===== config.mk =====
export PLATFORM = ihp-sg13g2
export DESIGN_NAME = gf2m_digit_serial_mult_flat
export DESIGN_NICKNAME = d
export VERILOG_FILES = /design/src/rtl/gf2m_pkg.sv /design/src/rtl/gf2m_digit_serial_mult_if.sv /design/src/rtl/gf2m_digit_step.sv /design/src/rtl/gf2m_digit_serial_mult.sv /design/src/flat_wrapper.sv
export SDC_FILE = /design/constraint.sdc
export NUM_CORES = 2
export LEC_CHECK = 0
export ABC_AREA = 0
export BUFFER_PORTS_ARGS = -buffer_cell sg13g2_buf_2
export CAP_MARGIN = 20
export CORE_MARGIN = 35
export CORE_UTILIZATION = 60
export DETAILED_ROUTE_END_ITERATION = 16
export HOLD_SLACK_MARGIN = 0.08
export PLACE_DENSITY_LB_ADDON = 0.25
export SYNTH_ARGS = -nofsm -noshare
export SYNTH_HDL_FRONTEND = slang
export SYNTH_SLANG_ARGS = --single-unit

===== constraint.sdc =====
create_clock -name clk -period 3.7 [get_ports clk]
set_clock_uncertainty 0.2 [all_clocks]
set_input_delay 0.74 -clock clk [delete_from_list [all_inputs] [get_ports clk]]
set_output_delay 0.74 -clock clk [all_outputs]
set_load 0.05 [all_outputs]

===== src/rtl/gf2m_pkg.sv =====
// Shared constants, helpers and state encoding for the digit-serial GF(2^m) multiplier.
package gf2m_pkg;

  localparam int GF_M = 233;

  // sect233 reduction polynomial without its leading x^233 term: x^74 + 1.
  localparam logic [GF_M-1:0] SECT233_TAIL = GF_M'(1) | (GF_M'(1) << 74);

  typedef enum logic [1:0] {
    ST_IDLE = 2'd0,
    ST_BUSY = 2'd1,
    ST_DONE = 2'd2
  } state_e;

  function automatic int num_digits(input int m, input int d);
    return (m + d - 1) / d;
  endfunction

endpackage


===== src/rtl/gf2m_digit_serial_mult_if.sv =====
// Operand/result handshake bundle between the point controller and the field multiplier.
interface gf2m_digit_serial_mult_if #(
  parameter int M = 233
) ();
  logic         in_valid;
  logic         in_ready;
  logic [M-1:0] a;
  logic [M-1:0] b;
  logic         out_valid;
  logic         out_ready;
  logic [M-1:0] c;

  modport master (
    output in_valid, a, b, out_ready,
    input  in_ready, out_valid, c
  );

  modport slave (
    input  in_valid, a, b, out_ready,
    output in_ready, out_valid, c
  );
endinterface


===== src/rtl/gf2m_digit_step.sv =====
// One Horner step: acc*x^D + a*digit, reduced by a single fold of the D overflow bits.
module gf2m_digit_step #(
  parameter int           M         = 233,
  parameter int           D         = 8,
  parameter logic [M-1:0] POLY_TAIL = M'(1) | (M'(1) << 74)
) (
  input  logic [M-1:0] i_acc,
  input  logic [M-1:0] i_a,
  input  logic [D-1:0] i_digit,
  output logic [M-1:0] o_acc
);

  logic [M+D-1:0] w_wide;

  // NOTE: both outputs get a full default before the loops so no latch is inferred.
  always_comb begin
    w_wide = {i_acc, {D{1'b0}}};
    for (int j = 0; j < D; j++) begin
      if (i_digit[j]) w_wide = w_wide ^ ((M+D)'(i_a) << j);
    end
    // x^(M+j) == POLY_TAIL*x^j; with D <= M-K the shifted tail never leaves M bits.
    o_acc = w_wide[M-1:0];
    for (int j = 0; j < D; j++) begin
      if (w_wide[M+j]) o_acc = o_acc ^ (POLY_TAIL << j);
    end
  end

endmodule


===== src/rtl/gf2m_digit_serial_mult.sv =====
// Digit-serial GF(2^M) multiplier, MSB digit first, with valid/ready on both sides.
module gf2m_digit_serial_mult
  import gf2m_pkg::*;
#(
  parameter int           M         = GF_M,
  parameter int           D         = 8,
  parameter logic [M-1:0] POLY_TAIL = M'(SECT233_TAIL)
) (
  input logic                       clk,
  input logic                       rst,
  gf2m_digit_serial_mult_if.slave   bus
);

  localparam int N  = num_digits(M, D);
  localparam int BW = N * D;
  localparam int CW = (N > 1) ? $clog2(N) : 1;

  state_e          r_state;
  logic [CW-1:0]   r_dcnt;
  logic [M-1:0]    r_acc;
  logic [M-1:0]    r_a;
  logic [BW-1:0]   r_b;
  logic            r_in_ready;
  logic            r_out_valid;
  logic [M-1:0]    w_next_acc;
  logic            w_accept;

  assign w_accept = bus.in_valid && r_in_ready;

  // b is held MSB-aligned so the active digit is always the top D bits.
  gf2m_digit_step #(
    .M         (M),
    .D         (D),
    .POLY_TAIL (POLY_TAIL)
  ) u_step (
    .i_acc   (r_acc),
    .i_a     (r_a),
    .i_digit (r_b[BW-1 -: D]),
    .o_acc   (w_next_acc)
  );

  // NOTE: operand registers carry no reset; they are always loaded on accept before use.
  always_ff @(posedge clk) begin
    if (r_state == ST_IDLE && w_accept) begin
      r_a <= bus.a;
      r_b <= BW'(bus.b);
    end else if (r_state == ST_BUSY) begin
      r_b <= r_b << D;
    end
  end

  // NOTE: all state uses non-blocking assignment so every register sees pre-edge values.
  always_ff @(posedge clk) begin
    if (rst) begin
      r_state     <= ST_IDLE;
      r_dcnt      <= '0;
      r_acc       <= '0;
      r_in_ready  <= 1'b0;
      r_out_valid <= 1'b0;
    end else begin
      case (r_state)
        ST_IDLE: begin
          r_in_ready <= 1'b1;
          if (w_accept) begin
            r_acc      <= '0;
            r_dcnt     <= CW'(N - 1);
            r_in_ready <= 1'b0;
            r_state    <= ST_BUSY;
          end
        end
        ST_BUSY: begin
          r_acc  <= w_next_acc;
          r_dcnt <= r_dcnt - 1'b1;
          if (r_dcnt == '0) begin
            r_out_valid <= 1'b1;
            r_state     <= ST_DONE;
          end
        end
        ST_DONE: begin
          if (bus.out_ready) begin
            r_out_valid <= 1'b0;
            r_in_ready  <= 1'b1;
            r_state     <= ST_IDLE;
          end
        end
        default: begin
          r_in_ready  <= 1'b0;
          r_out_valid <= 1'b0;
          r_state     <= ST_IDLE;
        end
      endcase
    end
  end

  assign bus.in_ready  = r_in_ready;
  assign bus.out_valid = r_out_valid;
  assign bus.c         = r_acc;

endmodule


===== src/flat_wrapper.sv =====
// flat-port wrapper written by rule: the top's interface ports become plain ports
module gf2m_digit_serial_mult_flat import gf2m_pkg::*;
#(
  parameter int           M         = GF_M,
  parameter int           D         = 8,
  parameter logic [M-1:0] POLY_TAIL = M'(SECT233_TAIL)
)
  (clk, rst, bus_in_valid, bus_a, bus_b, bus_out_ready, bus_in_ready, bus_out_valid, bus_c);
  gf2m_digit_serial_mult_if #(.M(M)) bus_i ();
  input logic clk;
  input logic rst;
  input wire logic [$bits(bus_i.in_valid)-1:0] bus_in_valid;
  input wire logic [$bits(bus_i.a)-1:0] bus_a;
  input wire logic [$bits(bus_i.b)-1:0] bus_b;
  input wire logic [$bits(bus_i.out_ready)-1:0] bus_out_ready;
  output wire logic [$bits(bus_i.in_ready)-1:0] bus_in_ready;
  output wire logic [$bits(bus_i.out_valid)-1:0] bus_out_valid;
  output wire logic [$bits(bus_i.c)-1:0] bus_c;
  assign bus_i.in_valid = bus_in_valid;
  assign bus_i.a = bus_a;
  assign bus_i.b = bus_b;
  assign bus_i.out_ready = bus_out_ready;
  assign bus_in_ready = bus_i.in_ready;
  assign bus_out_valid = bus_i.out_valid;
  assign bus_c = bus_i.c;
  gf2m_digit_serial_mult #(.M(M), .D(D), .POLY_TAIL(POLY_TAIL)) u_core (.clk(clk), .rst(rst), .bus(bus_i));
endmodule

=== Word level (Yosys, flattened, before mapping) ===
Cells that the tools add are included.

* ROM bits: 0
* Register bits: 715
* RAM bits: 0
* Latch bits: 0
* Input port bits: 470
* Output and inout port bits: 235
* Memories kept: 0

* Equality and inequality tests: 5
* Shifts and indexed selects: 0
* $mul: 0
* Bitwise operators: 18
* Muxes and demuxes: 32
* Add/subtract/negate cells: 1
* Div/mod/pow operators: 0
* $lt $le $gt $ge: 0
* Reductions and logical operators: 10

{| class="wikitable"
|+ Operators with widths
! operator !! number
|-
| 241-bit 2-to-1 mux || 8
|-
| 233-bit 2-to-1 mux || 3
|-
| 233-bit case mux with 2 select lines || 1
|-
| 241-bit by 233-bit XOR with 241-bit output || 1
|-
| 241-bit by 234-bit XOR with 241-bit output || 1
|-
| 241-bit by 235-bit XOR with 241-bit output || 1
|-
| 241-bit by 236-bit XOR with 241-bit output || 1
|-
| 241-bit by 237-bit XOR with 241-bit output || 1
|-
| 241-bit by 238-bit XOR with 241-bit output || 1
|-
| 241-bit by 239-bit XOR with 241-bit output || 1
|-
| 241-bit by 240-bit XOR with 241-bit output || 1
|-
| 82-bit 2-to-1 mux || 1
|-
| 81-bit 2-to-1 mux || 1
|-
| 80-bit 2-to-1 mux || 1
|-
| 79-bit 2-to-1 mux || 1
|-
| 78-bit 2-to-1 mux || 1
|-
| 77-bit 2-to-1 mux || 1
|-
| 76-bit 2-to-1 mux || 1
|-
| 75-bit 2-to-1 mux || 1
|-
| 2-bit inverter || 8
|-
| 5-bit case mux with 2 select lines || 1
|-
| 2-bit 2-to-1 mux || 3
|-
| 1-bit case mux with 3 select lines || 2
|-
| 2-bit case mux with 3 select lines || 1
|-
| other kinds (14) || 23
|}

=== Logic depth before layout (Yosys ltp) ===
* Depth in word-level cells: 33
* Depth in mapped cells: 10
* Depth with buffers taken out: 7

=== Modules after synthesis ===
From an unflattened synthesis, not the netlist that was laid out.

* Cells, all modules: 6799
* Area total of the unflattened synthesis: 101759.7 um2

{| class="wikitable"
|+ Modules (own cells, without submodules)
! module !! area each (um2) !! cells each !! seq. area each (um2) !! times used
|-
| gf2m_digit_serial_mult || 55699.3 || 2614 || 35027.0 || 1
|-
| gf2m_digit_step || 46060.4 || 4185 || 0.0 || 1
|}

=== Worst setup path before layout ===
No wires, ideal clock.

* Path kind: input -> register
* Start point: in bus_in_valid
* End point: reg u_core.r_a[157]
* Stages: 7
* Path slack: 1921 ps
* Buffers on the path: 4
* Required time: 3378 ps
* Setup time: 122 ps
* Data arrival time: 1457 ps
* Cell sequence: nand2_1 > nor3_1 > buf_2 > buf_8 > buf_4 > buf_8 > mux2_1

* Cells in the longest elaborated chain, start to end: 2

{| class="wikitable"
|+ RTL lines
! what !! line !! RTL
|-
| start, declared || flat_wrapper.sv:12 || <nowiki>input wire logic [$bits(bus_i.in_valid)-1:0] bus_in_valid;</nowiki>
|-
| 1-bit logical AND || gf2m_digit_serial_mult.sv:28 || <nowiki>assign w_accept = bus.in_valid && r_in_ready;</nowiki>
|-
| 1-bit logical AND || gf2m_digit_serial_mult.sv:44 || <nowiki>if (r_state == ST_IDLE && w_accept) begin</nowiki>
|-
| end signal, assigned || gf2m_digit_serial_mult.sv:45 || <nowiki>r_a <= bus.a;</nowiki>
|-
| end, declared || gf2m_digit_serial_mult.sv:21 || <nowiki>logic [M-1:0] r_a;</nowiki>
|}

Every way passes these cells.
A chain may end at the register's enable or synchronous reset.

=== Final worst setup path ===
* Start point: reg u_core.r_b[239]
* End point: reg u_core.r_acc[176] (netlist: u_core.bus.c[176])

* Cells in the longest elaborated chain, start to end: 2

{| class="wikitable"
|+ RTL lines
! what !! line !! RTL
|-
| start, declared || gf2m_digit_serial_mult.sv:22 || <nowiki>logic [BW-1:0] r_b;</nowiki>
|-
| start signal, assigned || gf2m_digit_serial_mult.sv:46 || <nowiki>r_b <= BW'(bus.b);</nowiki>
|-
| start signal, assigned || gf2m_digit_serial_mult.sv:48 || <nowiki>r_b <= r_b << D;</nowiki>
|-
| 241-bit 2-to-1 mux || gf2m_digit_step.sv:19 || <nowiki>if (i_digit[j]) w_wide = w_wide ^ ((M+D)'(i_a) << j);</nowiki>
|-
| 233-bit case mux with 2 select lines || gf2m_digit_serial_mult.sv:61 || <nowiki>case (r_state)</nowiki>
|-
| end signal, assigned || gf2m_digit_serial_mult.sv:72 || <nowiki>r_acc <= w_next_acc;</nowiki>
|-
| end, declared || gf2m_digit_serial_mult.sv:20 || <nowiki>logic [M-1:0] r_acc;</nowiki>
|}

Every way passes these cells.

==> impl_metrics.yaml <==
sta:
  setup_violations: 0
  maxClockFrequency_mhz: 417.1
  worst_slack_ns: 1.302
  number_of_hold_violations_in_the_final_report: 0
  tightest_slew_ns: 0.6093
  maxSlewHeadroom: 0.7570
  number_of_max_fanout_violations_in_the_final_report: 1
  grt_setup_unrepaired: "false"
  timing.final.crit_period_ns: 2.398
  min_period_over_period: 0.6480
  setup-tns-final_ns: 0
  number_of_slew_limit_violations_in_the_final_report: 0
place:
  port-buffer-count: 704
  placement.setup.worst_slack_ns: 1.050
  detailed_place_hpwl_microns: 199200
  placement.cell_area_sq_um: 109200
  replace_congestion: 0.5974
  place.detailed.instances: 8172
worst_setup_path:
  crit_path_end_kind: "flip-flop"
  crit_arrival_ns: 2.43
  worst_path_class_setup: "flip-flop to flip-flop"
  cpMaxStageDelayCell: "dfrbpq_1"
  critical_path.reg2reg.startpoint: "u_core.r_b[239]"
  startpoint_type: "flip-flop"
  critical_path_required_ns: 3.73
  critical_path.cell_chain: "buf_2, buf_1, buf_1, buf_1, nand2_2, xor2_1, xnor2_1, xnor2_1, xnor2_1, a22oi_1, nor2_2"
  crit_path_max_incr_delay_ns: 0.36
  maximum_net_fanout_on_the_critical_path: 8
  crit_start: "u_core.r_b[239]"
clock_network:
  max-clock-path-buffers: 3
  htreeDepth: 4
  cts_made_buffers: 107
  root_buffer: "buf_16"
  clk_pin_slew_ns: 0.03
  tritoncts: "done"
  cts_num_sinks: 715
  worst_skew_pair.late_latency_ns: 0.36
layout:
  fillers: 8039
  final_cells: 8289
  final-seq-area_sq_um: 35030
  design.final.nets: 8754
  multi_input_comb_area_sq_um: 55180
  postLayoutCellArea_sq_um: 114400
  drive_gt1_frac: 0.1252
  area_delta_synth_final_pct: 12.88
  antenna_cells_inserted: 0
synthesis:
  post_synth_inst_count: 6577
  post_synth_mux_area_share: 0.04173
  synth_largest_area_cell: "dfrbpq_1"
  synth.top_cells.by_area: "dfrbpq_1 (35%), xnor2_1 (20%), nand2_1 (13%), xor2_1 (6.6%), a22oi_1 (4.8%)"
  avgSynthCellArea_sq_um: 15.41
  synth_xor_xnor_area_share: 0.2679
  synth_top_area_frac: 0.3457
  post_synth_instance_area_sq_um: 101300
  synthDistinctLibCells: 29
  ys.warnings.count: 1
  portion_of_the_post_synthesis_area_used_by_sequential_elements: 0.3457
  fraction_of_the_mapped_netlist_area_in_simple_logic_gates: 0.1629
  synth_compound_area_frac: 0.07192
  largest_family_of_logic_cells_by_synthesized_area: "XOR/XNOR gates"
  yosys_register_bits: 715
drt:
  first_iter_violations: 3325
  avgViaCountPerCell: 5.623
  wl_metal3_microns: 108500
  final_antenna_net_count: 0
  length_of_routed_metal4_wiring_microns: 11610
  drc: 0
  wl_metal2_microns: 122800
  drt-total-wl_microns: 243200
  avgRoutedWirePerCell_microns: 29.33
  total_vias_in_the_final_route: 46610
  drt_pre_antenna_iters: 5
floorplanning:
  placeableCoreArea_sq_um: 166200
  starting_density: 0.6098
  row_count: 107
  pin_count: 705
  die_h_microns: 481.0
  tapCellCount: 0
  chipWidth_microns: 481.0
  floorplan.die_area_sq_um: 231300
min_path:
  timing.hold.worst.class: "flip-flop to flip-flop"
  hold_path_origin: "u_core.r_b[230]"
run:
  max_cap_violations: 0
global_routing:
  first_global_vias: 46800
  grt_first_pass_wirelength_microns: 353800
  grt_remaining_overflow: 0
  grt_use_total: 0.1310
  antenna_found_initial: 0
  grt_start_max_net_pins: 17
power:
  cellLeakagePower_nw: 3920
  ir_drop_mv: 11.76
  p_per_area_nw_per_um2: 324.8
  design_power_total_w: 0.03715
outcome:
  status: "finished with violations"
  violations: "max-fanout violations"
[flip-flops by register name, indices dropped and copies added, names as in the netlist]
signal / count
u_core.bus.in_ready: 1
u_core.r_b: 240
u_core.bus.c: 233
u_core.r_dcnt: 5
u_core.r_state: 2
u_core.r_a: 233
u_core.bus.out_valid: 1
[layout make-up]
class                   instances  area share
clock buffers                 114     0.04521
inverters                     228     0.01085
multi-input cells            4983      0.4824
flip-flops and latches        715      0.3062
tie cells                     715     0.04537
repair buffers               1534      0.1099
[power breakdown]
| part | internal (W) | switching [W] | total [W] |
|---|---|---|---|
| Combinational | 0.00659 | 0.00899 | 0.0156 |
| Sequential | 0.0134 | 0.00136 | 0.0148 |
| Clock | 0.00447 | 0.00235 | 0.00682 |
| Total | 0.0244 | 0.0127 | 0.0372 |
[stage by stage]
stage / hold slack, ns / util
3_3_place_gp: 0.08135 / 0.6569
6_report: 0.09105 / 0.6883
3_5_place_dp: 0.08302 / 0.6569
4_1_cts: 0.08526 / 0.6883
5_1_grt: 0.09004 / 0.6883
2_1_floorplan: 0.06917 / -
[critical path, delay by kind of cell (launching register included)]
kind	cells	cell delay [ns]
buffers and inverters	4	0.92
XOR/XNOR	4	0.53
flip-flops	1	0.36
AND/OR/NAND/NOR	2	0.15
AO/OA/AOI/OAI	1	0.11
[cells by family after synthesis]
logic type | Yosys count
AOI/OAI and AO/OA | 716
xor gates and xnor gates | 1870
buffers and inverters | 878
DFF | 715
muxes | 233
other | 1
and+or+nand+nor | 2164
[path summary, 6_finish.rpt]
kind	end	slack, ns	depth (start not counted)
worst max register to register	u_core.bus.c[176]	1.30	11
worst max-delay path	u_core.bus.c[176]	1.30	11
worst min-delay path	u_core.r_b[238]	0.09	2
worst min register to register	u_core.r_b[238]	0.09	2
[synth_stat cells (all sizes together)]
library cell / instances
buf: 650
tiehi: 1
o21ai: 229
nor2b: 2
xnor2: 1408
a22oi: 445
mux2: 233
or2: 1
nor2: 245
inv: 228
nand2b: 2
nand3: 4
nor4: 4
or4: 2
nand3b: 4
nand2: 1889
and2: 1
dfrbpq: 715
xor2: 462
and3: 2
nor3: 4
a21oi: 42
or3: 4
[placed cells by master (no fill, tap or decap)]
cell	count
nand2_1	1764
xnor2_1	1408
buf_1	797
buf_2	728
dfrbpq_1	715
tiehi	715
xor2_1	462
a22oi_1	445
mux2_1	233
o21ai_1	229
inv_1	228
nor2_1	180
nand2_2	125
buf_16	115
nor2_2	65
a21oi_1	42
nand3_1	4
nand3b_1	4
nor4_1	4
nor3_1	4
or3_1	4
dlygate4sd3_1	3
buf_4	3
nor2b_1	2
nand2b_1	2
or4_1	2
and3_1	2
buf_8	2
or2_1	1
and2_1	1
[layer usage]
layer	track usage	vias to the layer above	part of all wire
Metal5	0.0003218	-	0.0011
Metal4	0.003449	19	0.048
Metal3	0.2112	1442	0.45
Metal2	0.3192	21280	0.50
Metal1	-	23870	-
[timing repair]
item / 4_1_cts / 5_1_grt
gates resized for setup: 0 / 0
hold buffers: 3 / 0
setup buffers: 0 / 0
endpoints found under the hold margin: 3 / 0
Power figures use the tool's default switching activity.
